==> src/rtl/mul_div_unit_if.sv <==
// Port bundle between the pipeline controller and mul_div_unit.
// start is sampled only while busy is low; done pulses for one cycle with HI/LO already updated.
interface mul_div_unit_if;
    logic        start;
    logic [1:0]  op;
    logic [31:0] rs_val;
    logic [31:0] rt_val;
    logic        hi_we;
    logic        lo_we;
    logic [31:0] wdata;
    logic        busy;
    logic        done;
    logic        div_by_zero;
    logic [31:0] hi;
    logic [31:0] lo;
    logic [1:0]  state_dbg;

    modport master (
        output start, op, rs_val, rt_val, hi_we, lo_we, wdata,
        input  busy, done, div_by_zero, hi, lo, state_dbg
    );

    modport slave (
        input  start, op, rs_val, rt_val, hi_we, lo_we, wdata,
        output busy, done, div_by_zero, hi, lo, state_dbg
    );
endinterface

==> src/rtl/mul_div_unit.sv <==
// Iterative 32-bit MULT/MULTU/DIV/DIVU unit with architectural HI/LO registers.
// Define MDU_FAST_ZERO_EN to finish zero-operand operations in a single cycle.
module mul_div_unit (
    input  logic          clk,
    input  logic          rst,
    mul_div_unit_if.slave bus
);
    typedef enum logic [1:0] {
        IDLE   = 2'd0,
        CALC   = 2'd1,
        FINISH = 2'd2
    } state_t;

    state_t      state;
    logic [4:0]  cnt;
    logic        is_div;
    logic        neg_q;
    logic        neg_r;
    logic        dz;
    logic [31:0] mcand;
    logic [31:0] raw_rs;
    logic [63:0] acc;
    logic [31:0] rem;
    logic [31:0] hi_r;
    logic [31:0] lo_r;
    logic        busy_r;
    logic        done_r;
    logic        dz_r;

    logic        rs_neg;
    logic        rt_neg;
    logic [31:0] rs_abs;
    logic [31:0] rt_abs;
    logic        rt_zero;
    logic [32:0] mul_sum;
    logic [32:0] div_shift;
    logic        ge;
    logic [31:0] div_sub;
    logic [63:0] prod_fix;
    logic [31:0] quo_fix;
    logic [31:0] rem_fix;

    // op[0] = 0 marks the signed variants (MULT, DIV).
    always_comb begin
        rs_neg  = ~bus.op[0] & bus.rs_val[31];
        rt_neg  = ~bus.op[0] & bus.rt_val[31];
        rs_abs  = rs_neg ? (~bus.rs_val + 32'd1) : bus.rs_val;
        rt_abs  = rt_neg ? (~bus.rt_val + 32'd1) : bus.rt_val;
        rt_zero = (bus.rt_val == 32'd0);
    end

`ifdef MDU_FAST_ZERO_EN
    logic fast_zero;
    always_comb begin
        fast_zero = rt_zero | (~bus.op[1] & (bus.rs_val == 32'd0));
    end
`endif

    // Multiply keeps the multiplier in acc[31:0] and shifts the product in from the top.
    // Divide keeps the dividend/quotient in acc[31:0]; remainder stays below the divisor.
    always_comb begin
        mul_sum   = {1'b0, acc[63:32]} + (acc[0] ? {1'b0, mcand} : 33'd0);
        div_shift = {rem, acc[31]};
        ge        = (div_shift >= {1'b0, mcand});
        div_sub   = div_shift[31:0] - mcand;
        prod_fix  = neg_q ? (~acc + 64'd1) : acc;
        quo_fix   = neg_q ? (~acc[31:0] + 32'd1) : acc[31:0];
        rem_fix   = neg_r ? (~rem + 32'd1) : rem;
    end

    always_ff @(posedge clk or posedge rst) begin
        if (rst) begin
            state  <= IDLE;
            cnt    <= 5'd0;
            is_div <= 1'b0;
            neg_q  <= 1'b0;
            neg_r  <= 1'b0;
            dz     <= 1'b0;
            mcand  <= 32'd0;
            raw_rs <= 32'd0;
            acc    <= 64'd0;
            rem    <= 32'd0;
            hi_r   <= 32'd0;
            lo_r   <= 32'd0;
            busy_r <= 1'b0;
            done_r <= 1'b0;
            dz_r   <= 1'b0;
        end else begin
            done_r <= 1'b0;
            dz_r   <= 1'b0;
            case (state)
                IDLE: begin
                    if (bus.hi_we) hi_r <= bus.wdata;
                    if (bus.lo_we) lo_r <= bus.wdata;
                    if (bus.start) begin
                        is_div <= bus.op[1];
                        raw_rs <= bus.rs_val;
                        cnt    <= 5'd0;
                        rem    <= 32'd0;
                        busy_r <= 1'b1;
                        neg_r  <= rs_neg;
                        neg_q  <= rs_neg ^ rt_neg;
                        dz     <= bus.op[1] & rt_zero;
                        if (bus.op[1]) begin
                            mcand <= rt_abs;
                            acc   <= {32'd0, rs_abs};
                        end else begin
                            mcand <= rs_abs;
                            acc   <= {32'd0, rt_abs};
                        end
`ifdef MDU_FAST_ZERO_EN
                        if (fast_zero) begin
                            state <= FINISH;
                            if (!bus.op[1]) acc <= 64'd0;
                        end else begin
                            state <= CALC;
                        end
`else
                        state <= CALC;
`endif
                    end
                end
                CALC: begin
                    if (is_div) begin
                        rem <= ge ? div_sub : div_shift[31:0];
                        acc <= {32'd0, acc[30:0], ge};
                    end else begin
                        acc <= {mul_sum, acc[31:1]};
                    end
                    cnt <= cnt + 5'd1;
                    if (cnt == 5'd31) state <= FINISH;
                end
                FINISH: begin
                    // Divide by zero reports the raw dividend, never sign-corrected.
                    if (dz) begin
                        hi_r <= raw_rs;
                        lo_r <= 32'hFFFF_FFFF;
                    end else if (is_div) begin
                        hi_r <= rem_fix;
                        lo_r <= quo_fix;
                    end else begin
                        hi_r <= prod_fix[63:32];
                        lo_r <= prod_fix[31:0];
                    end
                    done_r <= 1'b1;
                    dz_r   <= dz;
                    busy_r <= 1'b0;
                    state  <= IDLE;
                end
                default: state <= IDLE;
            endcase
        end
    end

    assign bus.busy        = busy_r;
    assign bus.done        = done_r;
    assign bus.div_by_zero = dz_r;
    assign bus.hi          = hi_r;
    assign bus.lo          = lo_r;
    assign bus.state_dbg   = state;
endmodule

==> src/flat_wrapper.sv <==
// flat-port wrapper written by rule: the top's interface ports become plain ports
module mul_div_unit_flat 
  (clk, rst, bus_start, bus_op, bus_rs_val, bus_rt_val, bus_hi_we, bus_lo_we, bus_wdata, bus_busy, bus_done, bus_div_by_zero, bus_hi, bus_lo, bus_state_dbg);
  mul_div_unit_if bus_i ();
  input  logic clk;
  input  logic rst;
  input wire logic [$bits(bus_i.start)-1:0] bus_start;
  input wire logic [$bits(bus_i.op)-1:0] bus_op;
  input wire logic [$bits(bus_i.rs_val)-1:0] bus_rs_val;
  input wire logic [$bits(bus_i.rt_val)-1:0] bus_rt_val;
  input wire logic [$bits(bus_i.hi_we)-1:0] bus_hi_we;
  input wire logic [$bits(bus_i.lo_we)-1:0] bus_lo_we;
  input wire logic [$bits(bus_i.wdata)-1:0] bus_wdata;
  output wire logic [$bits(bus_i.busy)-1:0] bus_busy;
  output wire logic [$bits(bus_i.done)-1:0] bus_done;
  output wire logic [$bits(bus_i.div_by_zero)-1:0] bus_div_by_zero;
  output wire logic [$bits(bus_i.hi)-1:0] bus_hi;
  output wire logic [$bits(bus_i.lo)-1:0] bus_lo;
  output wire logic [$bits(bus_i.state_dbg)-1:0] bus_state_dbg;
  assign bus_i.start = bus_start;
  assign bus_i.op = bus_op;
  assign bus_i.rs_val = bus_rs_val;
  assign bus_i.rt_val = bus_rt_val;
  assign bus_i.hi_we = bus_hi_we;
  assign bus_i.lo_we = bus_lo_we;
  assign bus_i.wdata = bus_wdata;
  assign bus_busy = bus_i.busy;
  assign bus_done = bus_i.done;
  assign bus_div_by_zero = bus_i.div_by_zero;
  assign bus_hi = bus_i.hi;
  assign bus_lo = bus_i.lo;
  assign bus_state_dbg = bus_i.state_dbg;
  mul_div_unit u_core (.clk(clk), .rst(rst), .bus(bus_i));
endmodule
==> config.mk <==
export PLATFORM = ihp-sg13g2
export DESIGN_NAME = mul_div_unit_flat
export DESIGN_NICKNAME = d
export VERILOG_FILES = /design/src/rtl/mul_div_unit_if.sv /design/src/rtl/mul_div_unit.sv /design/src/flat_wrapper.sv
export SDC_FILE = /design/constraint.sdc
export NUM_CORES = 1
export LEC_CHECK = 0
export ABC_AREA = 1
export BUFFER_PORTS_ARGS = -buffer_cell sg13g2_buf_2
export CORE_MARGIN = 25
export CORE_UTILIZATION = 29
export DETAILED_ROUTE_END_ITERATION = 12
export SLEW_MARGIN = 30
export SYNTH_ARGS = -nofsm -noshare
export SYNTH_HDL_FRONTEND = slang
export SYNTH_SLANG_ARGS = --single-unit
==> constraint.sdc <==
create_clock -name clk -period 5.5 [get_ports clk]
set_input_delay 0.55 -clock clk [delete_from_list [all_inputs] [get_ports clk]]
set_output_delay 0.55 -clock clk [all_outputs]
set_load 0.005 [all_outputs]
* Word-level counts from Yosys, hierarchy flattened
Cells that the tools add are included.
** Operators by class
- Add/subtract/negate cells :: 8
- $lt $le $gt $ge :: 1
- Equality and inequality tests :: 8
- Mux-type cells :: 32
- Bitwise logic cells :: 10
- Reductions and logical operators :: 11
** Operator list (count)
- 32-bit two-way mux :: 16
- 64-bit two-way mux :: 3
- 32-bit case mux with 2 select lines :: 3
- 32-bit by 1-bit adder with 32-bit output, second input constant :: 4
- 32-bit inverter :: 4
- 64-bit case mux with 2 select lines :: 1
- 64-bit by 1-bit adder with 64-bit output, second input constant :: 1
- 64-bit inverter :: 1
- 32-bit by 33-bit adder with 33-bit output :: 1
- 33-bit by 32-bit greater-or-equal comparator with 1-bit output :: 1
- 32-bit logical NOT :: 1
- 32-bit subtractor :: 1
- 2-bit AND reduction :: 6
- 5-bit case mux with 2 select lines :: 1
- 2-bit != test, second input constant :: 3
- 5-bit by 1-bit adder with 5-bit output, second input constant :: 1
- 5-bit == test, second input constant :: 1
- 5-bit two-way mux :: 1
- 2-bit two-way mux :: 2
- 2-bit by 1-bit != test with 1-bit output, second input constant :: 2
- 2-bit case mux with 2 select lines :: 1
- 2-bit nonzero test :: 2
- 1-bit AND :: 3
- 1-bit two-way mux :: 3
- other kinds (7) :: 7
** Storage, ports and cells
- Bits in registers :: 238
- Input port bits :: 103
- Output and inout bits :: 69

* Depth between registers and ports, before layout
Gate-level depths: netlist of the first run.
- Depth in word-level cells :: 6
- Mapped depth :: 40
- Depth with buffers taken out :: 38

* Worst setup path before layout of the first run
OpenSTA, ideal clock, no wires.
- Path type :: input to register
- From :: in bus_rt_val[0]
- To :: reg u_core.acc[31]
- Library setup time :: 0.128 ns
- Arrival time :: 3.136 ns
- Setup slack :: 2.236 ns
- Stages :: 33
- Buffers on the path :: 0
- Cells stage by stage :: inv_1 nand3b_1 or2_1 nor2_1 nand2_1 nor2_1 nand2b_1 nand2b_1 nor2_1 nand2b_1 nor2_1 nand2b_1 or2_1 nor2_1 nand2b_1 nor2_2 nand3_1 nor2_1 nand2b_1 nor2_1 nand2b_1 nand2b_1 nor2_1 nand2b_1 nor2_1 nand2b_1 nand2b_1 nor2_1 nand2b_1 a21oi_1 nand2b_1 a22oi_1 a22oi_1
** On the way
- Cells in the longest elaborated chain, start to end :: 6
** RTL lines
- start, declared :: line flat_wrapper.sv:10 : input wire logic [$bits(bus_i.rt_val)-1:0] bus_rt_val;
- 32-bit inverter :: line mul_div_unit.sv:48 : rt_abs = rt_neg ? (~bus.rt_val + 32'd1) : bus.rt_val;
- 32-bit by 1-bit adder with 32-bit output :: line mul_div_unit.sv:48
- 32-bit two-way mux :: line mul_div_unit.sv:48
- 32-bit two-way mux :: line mul_div_unit.sv:104 : if (bus.op[1]) begin
- 64-bit two-way mux :: line mul_div_unit.sv:95 : if (bus.start) begin
- 64-bit case mux with 2 select lines :: line mul_div_unit.sv:91 : case (state)
- end signal, assigned :: line mul_div_unit.sv:106 : acc <= {32'd0, rs_abs};
- end signal, assigned :: line mul_div_unit.sv:109 : acc <= {32'd0, rt_abs};
- end signal, assigned :: line mul_div_unit.sv:126 : acc <= {32'd0, acc[30:0], ge};
- end, declared :: line mul_div_unit.sv:22 : logic [63:0] acc;
Every way passes these cells. The select of a mux whose other input is x is not followed.
A chain may end at the register's enable or synchronous reset.

* Final worst setup path of the first run
- From :: reg u_core.acc[0]
- To :: reg u_core.hi_r[27] (netlist: u_core.bus.hi[27])
** On the way
- Cells in the longest elaborated chain, start to end :: 6
** RTL lines
- 64-bit inverter :: line mul_div_unit.sv:66 : prod_fix = neg_q ? (~acc + 64'd1) : acc;
- 64-bit by 1-bit adder with 64-bit output :: line mul_div_unit.sv:66
- 64-bit two-way mux :: line mul_div_unit.sv:66
- 32-bit two-way mux :: line mul_div_unit.sv:138 : end else if (is_div) begin
- 32-bit two-way mux :: line mul_div_unit.sv:135 : if (dz) begin
- 32-bit case mux with 2 select lines :: line mul_div_unit.sv:91
- end signal, assigned :: line mul_div_unit.sv:93 : if (bus.hi_we) hi_r <= bus.wdata;
- end signal, assigned :: line mul_div_unit.sv:136 : hi_r <= raw_rs;
- end signal, assigned :: line mul_div_unit.sv:139 : hi_r <= rem_fix;
- end, declared :: line mul_div_unit.sv:24 : logic [31:0] hi_r;
Every way passes these cells.

==> impl_metrics.ini, run 1 <==
[run_status]
status = completed

[layout]
postLayoutCellArea_um2 = 34800
area.sequential_um2 = 11700
nets = 2837
mostFrequentLayoutCells = 350 x nand2_1, 288 x inv_1, 278 x a21oi_1
fill_cells = 7225
multi_input_area_um2 = 16600
areaGrowthSynthToFinish_pct = 10.1
drive_gt1_share_pct = 9.36
antennaDiodeCount = 0
final_util_pct = 32.5
layout_commonest_cell = nand2_1

[clock_network]
insertion_delay_ps = 260
h-tree-depth = 3
ctsResizeCount = 0
clk_path_buf_depth = 3
cts.clk_slew.worst_paths_ps = 30
cts_setup_buffers = 0
ctsHoldBuffers = 0
clock_sinks = 238
cts_tree = done
cts_buffers = 39
cts_root_buf = buf_16

[worst_setup_path]
reg2reg_from = u_core.acc[0]
crit_type = flip-flop to flip-flop
r2r-end = u_core.bus.hi[27]
reg2reg_depth = 23
regToRegSetupSlack_ps = 850
crit_start = u_core.acc[0]
end_kind = flip-flop
critPathMaxFanout = 6
endpoint = u_core.bus.hi[27]
cp-start-kind = flip-flop
crit_arrival_ps = 4770
required_ps = 5630

[floorplan]
io_pins = 172
initial_core_util_pct = 29.5
rows = 86
die-area_um2 = 144000
die_height_um = 380
die_w_um = 380
core_area_um2 = 107000
nWellTaps = 0

[global_route]
grt.total_usage_pct = 7.60
grt_pass1_vias = 17600
grt_pass1_wl_um = 127000
grt_max_degree = 9
grt_overflow = 0
antenna_found_initial = 0

[synth]
synth.area.mux_share_pct = 0.460
synth_cells = 2534
yosysUniqueCellTypes = 32
syn-cell-area_um2 = 31600
synth_fp_nets = 2637
seq_area_frac_synth_pct = 36.9
ys_ff_latch = 238
synth_warnings = 1
synth_comb_area_leader = simple AND/OR/NAND/NOR gates
synth-xor-area-share_pct = 4.55
yosys.area_share.simple_pct = 25.9
avgSynthCellArea_um2 = 12.5
synth_compound_area_share_pct = 21.5

[sta]
period_needed_ps = 4650
slew-limit-headroom_pct = 81.1
fmax_mhz = 215
rsz0062_at_grt = no
post-route-period-util_pct = 84.5
setup_tns_ps = 0
setup_ws_ps = 851
drv_fanout = 0
holdWs_ps = 284
tightest_slew_ps = 475
slew_viol_final = 0
worst_clock_skew_ps = 7.50
finalHoldViolCount = 0
final-setup-viol-count = 0

[power]
p_comb_share_pct = 40.9
pwr-share-clk_pct = 17.5
switching_share_pct = 37.2
power_density_nw_per_um2 = 273
ir_worst_vdd_v = 0.00686
seqPwrFrac_pct = 41.5
leakagePower_nw = 4650
cellInternalPower_w = 0.00594
p_sw_w = 0.00352

[job]
drv_cap = 0

[placed_design]
placed_area_um2 = 32900
gp_congestion = 0.574
port_buffers = 171
place_hpwl_um = 72600
pre_cts_ws_ps = 1110

[routing]
wl_per_cell_um = 31.7
viasPerCell = 6.52
antenna_left = 0
finalWirelength_um = 86600
drt_iter0_drc = 1357
drc_errors = 0
vias = 17800
drtPass1Iterations = 7

[worst_hold_path]
hold_class = flip-flop to flip-flop
## critical path, cell delays in order, from the launching register on
cell	delay, ps
dfrbpq_1	210
nor2_2	120
nand4_1	200
nor2_2	130
nand2_2	100
nor2_2	100
nand4_1	290
nor3_2	190
nand4_1	280
nor3_2	170
nand4_1	270
nor3_2	160
nand4_1	230
nor3_2	280
nand4_1	310
nor3_2	310
nand4_1	340
nor3_2	290
a21oi_2	120
nand2_1	50
nand3_1	80
nand2_1	80
nand2b_1	110
a22oi_1	90
## worst min path at each step
stage	start	end	slack, ps	cells past startpoint
2_1_floorplan	u_core.cnt[2]	u_core.cnt[2]	260	2
3_3_place_gp	u_core.cnt[2]	u_core.cnt[2]	270	2
3_5_place_dp	u_core.cnt[2]	u_core.cnt[2]	280	2
4_1_cts	u_core.cnt[2]	u_core.cnt[2]	290	2
5_1_grt	u_core.bus.lo[0]	u_core.bus.lo[0]	300	2
6_report	u_core.cnt[2]	u_core.cnt[2]	280	2
## per-stage QoR
stage,total power (W),cells
floorplan,0.00661,2534
global placement,0.00775,2693
detailed placement,0.00778,2693
CTS,0.00944,2735
global route,0.0101,2735
finish,0.00947,2735
## registers in the layout, summed over array words and instances (netlist names)
register	cells
u_core.bus.done	1
u_core.bus.state_dbg	2
u_core.raw_rs	32
u_core.bus.div_by_zero	1
u_core.bus.lo	32
u_core.neg_r	1
u_core.dz	1
u_core.bus.hi	32
u_core.rem	32
u_core.mcand	32
u_core.neg_q	1
u_core.is_div	1
u_core.cnt	5
u_core.acc	64
u_core.bus.busy	1
## cell type report
class	instances	share of cell area, %
inverter	293	4.63
clock buffer	41	5.35
clock inverter	1	0.0209
timing repair buffer	379	8.81
multi-input combinational	1783	47.6
sequential	238	33.6
## synthesized netlist by cell type
library cell | instances | share of area [%]
a21o_1 | 13 | 0.52
a21oi_1 | 278 | 8.0
a21oi_2 | 5 | 0.23
a221oi_1 | 39 | 1.8
a22oi_1 | 114 | 3.9
and2_1 | 3 | 0.086
and3_1 | 10 | 0.40
buf_1 | 191 | 4.4
buf_16 | 1 | 0.14
buf_2 | 18 | 0.52
buf_4 | 10 | 0.46
dfrbpq_1 | 238 | 37
inv_1 | 288 | 5.0
inv_2 | 4 | 0.092
inv_4 | 1 | 0.034
mux2_1 | 8 | 0.46
nand2_1 | 350 | 8.0
nand2_2 | 10 | 0.34
nand2b_1 | 75 | 2.2
nand3_1 | 150 | 4.3
nand3b_1 | 42 | 1.7
nand4_1 | 14 | 0.48
nor2_1 | 221 | 5.1
nor2_2 | 17 | 0.59
nor2b_1 | 30 | 0.86
nor3_1 | 49 | 1.4
nor3_2 | 6 | 0.31
nor4_1 | 3 | 0.10
o21ai_1 | 245 | 7.0
or2_1 | 2 | 0.057
xnor2_1 | 69 | 3.2
xor2_1 | 30 | 1.4
## per-layer routing
metal | routed length, um | vias to the layer above | track usage, %
Metal1 | - | 9011 | -
Metal2 | 40600 | 8308 | 16.8
Metal3 | 41900 | 492 | 13.6
Metal4 | 3790 | 11 | 0.193
Metal5 | 295 | - | 0.0639
## kinds of logic after synthesis
| family | after synthesis |
|---|---|
| simple gates | 982 |
| compound gates | 694 |
| buf+inv | 513 |
| flops | 238 |
| xor+xnor | 99 |
| mux | 8 |
## power by group through the flow
stage          combinational, W  clock (W)  sequential, W
3_3_place_gp            0.00381          0        0.00394
2_1_floorplan           0.00295          0        0.00366
6_report                0.00388    0.00166        0.00393
5_1_grt                 0.00434    0.00172        0.00400
3_5_place_dp            0.00384          0        0.00394
4_1_cts                 0.00386    0.00165        0.00393
No activity file was read; power rests on OpenSTA's default activity.
==> run 2, diff against run 1 <==
- clock period: 5.5 -> 4.3 ns (I/O delays scaled with it)
==> run 2 against run 1 <==
Against the previous run: sequential power increased by 28%; critical endpoint is now u_core.bus.hi[29]; largest power group unchanged; setup slack got worse by 500 ps; combinational power increased by 29%; first-iteration DRC count decreased by 28%; global-route usage about the same; routed wire length increased by 0.81%.
==> impl_metrics.ini, run 2 (same netlist as run 1, synthesis figures left out) <==
[routing]
drc_errors = 0
drtPass1Iterations = 5
finalWirelength_um = 87300
viasPerCell = 6.50
wl_per_cell_um = 31.8
vias = 17900
antenna_left = 0
drt_iter0_drc = 975

[layout]
largest_register = u_core.acc
antennaDiodeCount = 0
areaGrowthSynthToFinish_pct = 10.4
mostFrequentLayoutCells = 350 x nand2_1, 287 x inv_1, 278 x a21oi_1
drive_gt1_share_pct = 9.50
largest_reg_flops = 64
layout_commonest_cell = nand2_1
postLayoutCellArea_um2 = 34900
nets = 2850
fill_cells = 7198
area.sequential_um2 = 11700
multi_input_area_um2 = 16600

[sta]
final-setup-viol-count = 0
finalHoldViolCount = 0
drv_fanout = 0
period_needed_ps = 3950
post-route-period-util_pct = 91.9
slew_viol_final = 0
tightest_slew_ps = 480
worst_clock_skew_ps = 5.41
slew-limit-headroom_pct = 80.8
setup_tns_ps = 0
fmax_mhz = 253
rsz0062_at_grt = no

[floorplan]
nWellTaps = 0
die_w_um = 380
io_pins = 172
rows = 86
die-area_um2 = 144000
die_height_um = 380
initial_core_util_pct = 29.5
core_area_um2 = 107000

[power]
ir_worst_vdd_v = 0.0168
total_power_w = 0.0122
leakagePower_nw = 4650
power_density_nw_per_um2 = 349

[clock_network]
insertion_delay_ps = 260
clk_path_buf_depth = 3
cts_buffers = 39
h-tree-depth = 3
cts_tree = done
clock_sinks = 238
cts_root_buf = buf_16
ctsResizeCount = 0
cts.clk_slew.worst_paths_ps = 30

[worst_hold_path]
hold_class = flip-flop to flip-flop

[run_status]
status = completed

[worst_setup_path]
required_ps = 4440
critPathMaxFanout = 6
cp-start-kind = flip-flop
crit_type = flip-flop to flip-flop
end_kind = flip-flop
crit_arrival_ps = 4090

[global_route]
grt_pass1_wl_um = 128000
grt_max_degree = 9
grt_pass1_vias = 17400
antenna_found_initial = 0
grt.total_usage_pct = 7.63
grt_overflow = 0

[placed_design]
place_hpwl_um = 72600
gp_congestion = 0.577
placed_area_um2 = 32900
port_buffers = 171

[job]
drv_cap = 0
## run 2: cell types whose count changed in the layout (fill, tap and decap cells not counted), sizes merged
cell,delta
buf,+13
## run 2: area by class of cell
cell class / instances / share of cell area, %
Sequential cell: 238 / 33.4
Clock buffer: 41 / 5.33
Timing Repair Buffer: 392 / 9.09
Multi-Input combinational cell: 1783 / 47.5
Inverter: 293 / 4.62
Clock inverter: 1 / 0.0208
## run 2: path summary, 6_finish.rpt
| path | to | cells past startpoint | start | slack (ps) |
|---|---|---|---|---|
| worst max-delay path | u_core.bus.hi[29] | 25 | u_core.acc[0] | 350 |
| worst min-delay path | u_core.cnt[2] | 2 | u_core.cnt[2] | 290 |
| worst max register to register | u_core.bus.hi[29] | 25 | u_core.acc[0] | 350 |
| worst min register to register | u_core.cnt[2] | 2 | u_core.cnt[2] | 290 |
| max in group asynchronous | u_core.bus.lo[25] | 7 | rst | 2670 |
| min in group asynchronous | u_core.bus.state_dbg[1] | 3 | rst | 610 |
## run 2: power by group
part	internal, W	switching (W)
Sequential	0.00439	0.000647
Combinational	0.00183	0.00317
Clock	0.00139	0.000744
Total	0.00761	0.00456
## run 2: per-layer routing
metal   vias to the layer above  track usage [%]  wire [um]
Metal5                        -                0         36
Metal4                        9           0.0322       3320
Metal3                      490             13.4      42100
Metal2                     8357             17.4      41800
Metal1                     8999                -          -
## run 2: what timing repair did
action                     4_1_cts  5_1_grt
setup endpoints to repair        0       14
setup buffers                    0        8
hold buffers                     0        0
hold endpoints to repair         0        0
## run 2: per-stage QoR
step | cells | worst slack [ps] | util, % | hold slack, ps
2_1_floorplan | 2534 | 1120 | - | 265
3_3_place_gp | 2698 | 359 | 30.8 | 279
3_5_place_dp | 2698 | 159 | 30.8 | 282
4_1_cts | 2740 | 150 | 32.5 | 290
5_1_grt | 2748 | 9.45 | 32.6 | 302
6_report | 2748 | 348 | 32.6 | 286
## run 2: worst max-delay path: stages, from the launching register on
cell and delay, ps:
dfrbpq_1 200, nor2_2 110, nand4_1 230, nor2_2 140
nand2_2 90, nor2_2 90, nand4_1 110, buf_4 120
nor3_2 120, nand4_1 210, nor3_2 150, nand4_1 200
nor3_2 140, nand4_1 230, nor3_2 230, nand4_1 200
nor3_2 230, nand4_1 190, buf_2 140, nor3_2 210
nand3_1 170, nand3_1 70, nand3_1 100, nand2_2 50
nand2_2 60, a21oi_2 60
==> run 3, diff against run 2 <==
- RECOVER_POWER: unset -> 25
==> run 3 against run 2 <==
Against the previous run: clock power about the same; largest cell class unchanged; critical path type unchanged; via count down 0.35%; final cell count unchanged; sequential share of layout area up 0.077 points; final area down 0.23%; sequential power about the same; fmax down 0.86%; power down 0.35%.
==> impl_metrics.ini, run 3 (same netlist as run 1, synthesis figures left out) <==
[layout]
areaGrowthSynthToFinish_pct = 10.2
fill_cells = 7218
largest_reg_flops = 64
mostFrequentLayoutCells = 350 x nand2_1, 288 x inv_1, 278 x a21oi_1
largest_register = u_core.acc
final_util_pct = 32.5
drive_gt1_share_pct = 7.90
antennaDiodeCount = 0
postLayoutCellArea_um2 = 34800
nets = 2850
layout_commonest_cell = nand2_1

[routing]
metal4_length_um = 3190
finalWirelength_um = 87200
vias = 17800
wl_metal2_um = 41900
wl_metal3_um = 42100
drt_iter0_drc = 976
antenna_left = 0
wl_per_cell_um = 31.7
drtPass1Iterations = 5
drc_errors = 0
viasPerCell = 6.47

[sta]
final-setup-viol-count = 0
finalHoldViolCount = 0
rsz0062_at_grt = no
holdWs_ps = 287
post-route-period-util_pct = 92.7
period_needed_ps = 3990
slew-limit-headroom_pct = 80.9
setup_tns_ps = 0
worst_clock_skew_ps = 5.64
drv_fanout = 0
slew_viol_final = 0
setup_ws_ps = 313
fmax_mhz = 251
tightest_slew_ps = 480

[floorplan]
io_pins = 172
nWellTaps = 0
initial_core_util_pct = 29.5
die-area_um2 = 144000
core_area_um2 = 107000
die_height_um = 380
rows = 86
die_w_um = 380

[worst_setup_path]
r2r-end = u_core.bus.hi[27]
cp-start-kind = flip-flop
regToRegSetupSlack_ps = 310
critPathMaxFanout = 6
required_ps = 4430
reg2reg_from = u_core.acc[0]
crit_type = flip-flop to flip-flop
crit_arrival_ps = 4120
reg2reg_depth = 26
end_kind = flip-flop

[worst_hold_path]
worstHoldEndpoint = u_core.cnt[2]
min_from = u_core.cnt[2]
hold_path_depth = 2
hold_class = flip-flop to flip-flop

[clock_network]
insertion_delay_ps = 260
clock_sinks = 238
cts.clk_slew.worst_paths_ps = 20
ctsHoldBuffers = 0
h-tree-depth = 3
cts_root_buf = buf_16
cts_tree = done
clk_path_buf_depth = 3
cts_buffers = 39

[power]
ir_worst_vdd_v = 0.0168
leakagePower_nw = 4650
power_density_nw_per_um2 = 349

[placed_design]
placed_area_um2 = 32900
place_hpwl_um = 72600
port_buffers = 171
gp_congestion = 0.577
pre_cts_ws_ps = 159

[global_route]
grt_overflow = 0
grt.total_usage_pct = 7.63
antenna_found_initial = 0
grt_pass1_wl_um = 128000
grt_pass1_vias = 17400
grt_max_degree = 9

[job]
drv_cap = 0

[run_status]
status = completed
==> run 3: per-layer routing <==
| layer | track usage (%) | vias up | part of all wire [%] |
|---|---|---|---|
| Metal5 | 0 | - | 0.038 |
| Metal4 | 0.0322 | 2 | 3.7 |
| Metal3 | 13.4 | 449 | 48 |
| Metal2 | 17.4 | 8337 | 48 |
| Metal1 | - | 9004 | - |
==> run 3: critical path: stages, from the launching register on <==
cell,delay [ps]
dfrbpq_1,200
nor2_2,110
nand4_1,230
nor2_2,130
nand2_2,90
nor2_2,90
nand4_1,110
buf_4,120
nor3_2,120
nand4_1,200
nor3_2,150
nand4_1,190
nor3_2,130
nand4_1,230
nor3_2,260
nand4_1,210
nor3_2,250
nand4_1,190
buf_2,130
nor3_2,200
nand2_1,90
nand2_1,60
nand2_1,60
nand3_1,50
nand2_1,100
nand2b_1,90
a22oi_1,60
==> run 3: worst max path at each step <==
| stage | start | end | depth (start not counted) |
|---|---|---|---|
| 2_1_floorplan | u_core.acc[0] | u_core.bus.hi[29] | 29 |
| 3_3_place_gp | u_core.acc[0] | u_core.bus.hi[27] | 24 |
| 3_5_place_dp | u_core.acc[0] | u_core.bus.hi[27] | 24 |
| 4_1_cts | u_core.acc[0] | u_core.bus.hi[27] | 24 |
| 5_1_grt | u_core.acc[0] | u_core.bus.hi[27] | 26 |
| 6_report | u_core.acc[0] | u_core.bus.hi[27] | 26 |
==> run 3: final cells by class <==
cell class / instances / area, um^2 / area share [%]
Multi-Input combinational cell: 1783 / 16600 / 47.6
Sequential cell: 238 / 11700 / 33.5
Clock buffer: 41 / 1860 / 5.35
Inverter: 293 / 1610 / 4.62
Clock inverter: 1 / 7.26 / 0.0209
Timing Repair Buffer: 392 / 3090 / 8.88
==> run 3: timing repair <==
action / in CTS / in global routing
gates resized for setup: 0 / 0
endpoints found under the setup margin: 0 / 14
setup buffers: 0 / 8
endpoints found under the hold margin: 0 / 0
==> run 3: where the power goes <==
part | total, W | switching (W) | internal [W]
sequential | 0.00503 | 0.000646 | 0.00439
combinational | 0.00496 | 0.00316 | 0.00179
clock | 0.00214 | 0.000743 | 0.00139
total | 0.0121 | 0.00455 | 0.00757
==> run 3: per-stage QoR <==
stage	instances	total power, W
6_report	2748	0.0121
5_1_grt	2748	0.0129
4_1_cts	2740	0.0121
3_5_place_dp	2698	0.00997
3_3_place_gp	2698	0.00991
2_1_floorplan	2534	0.00843
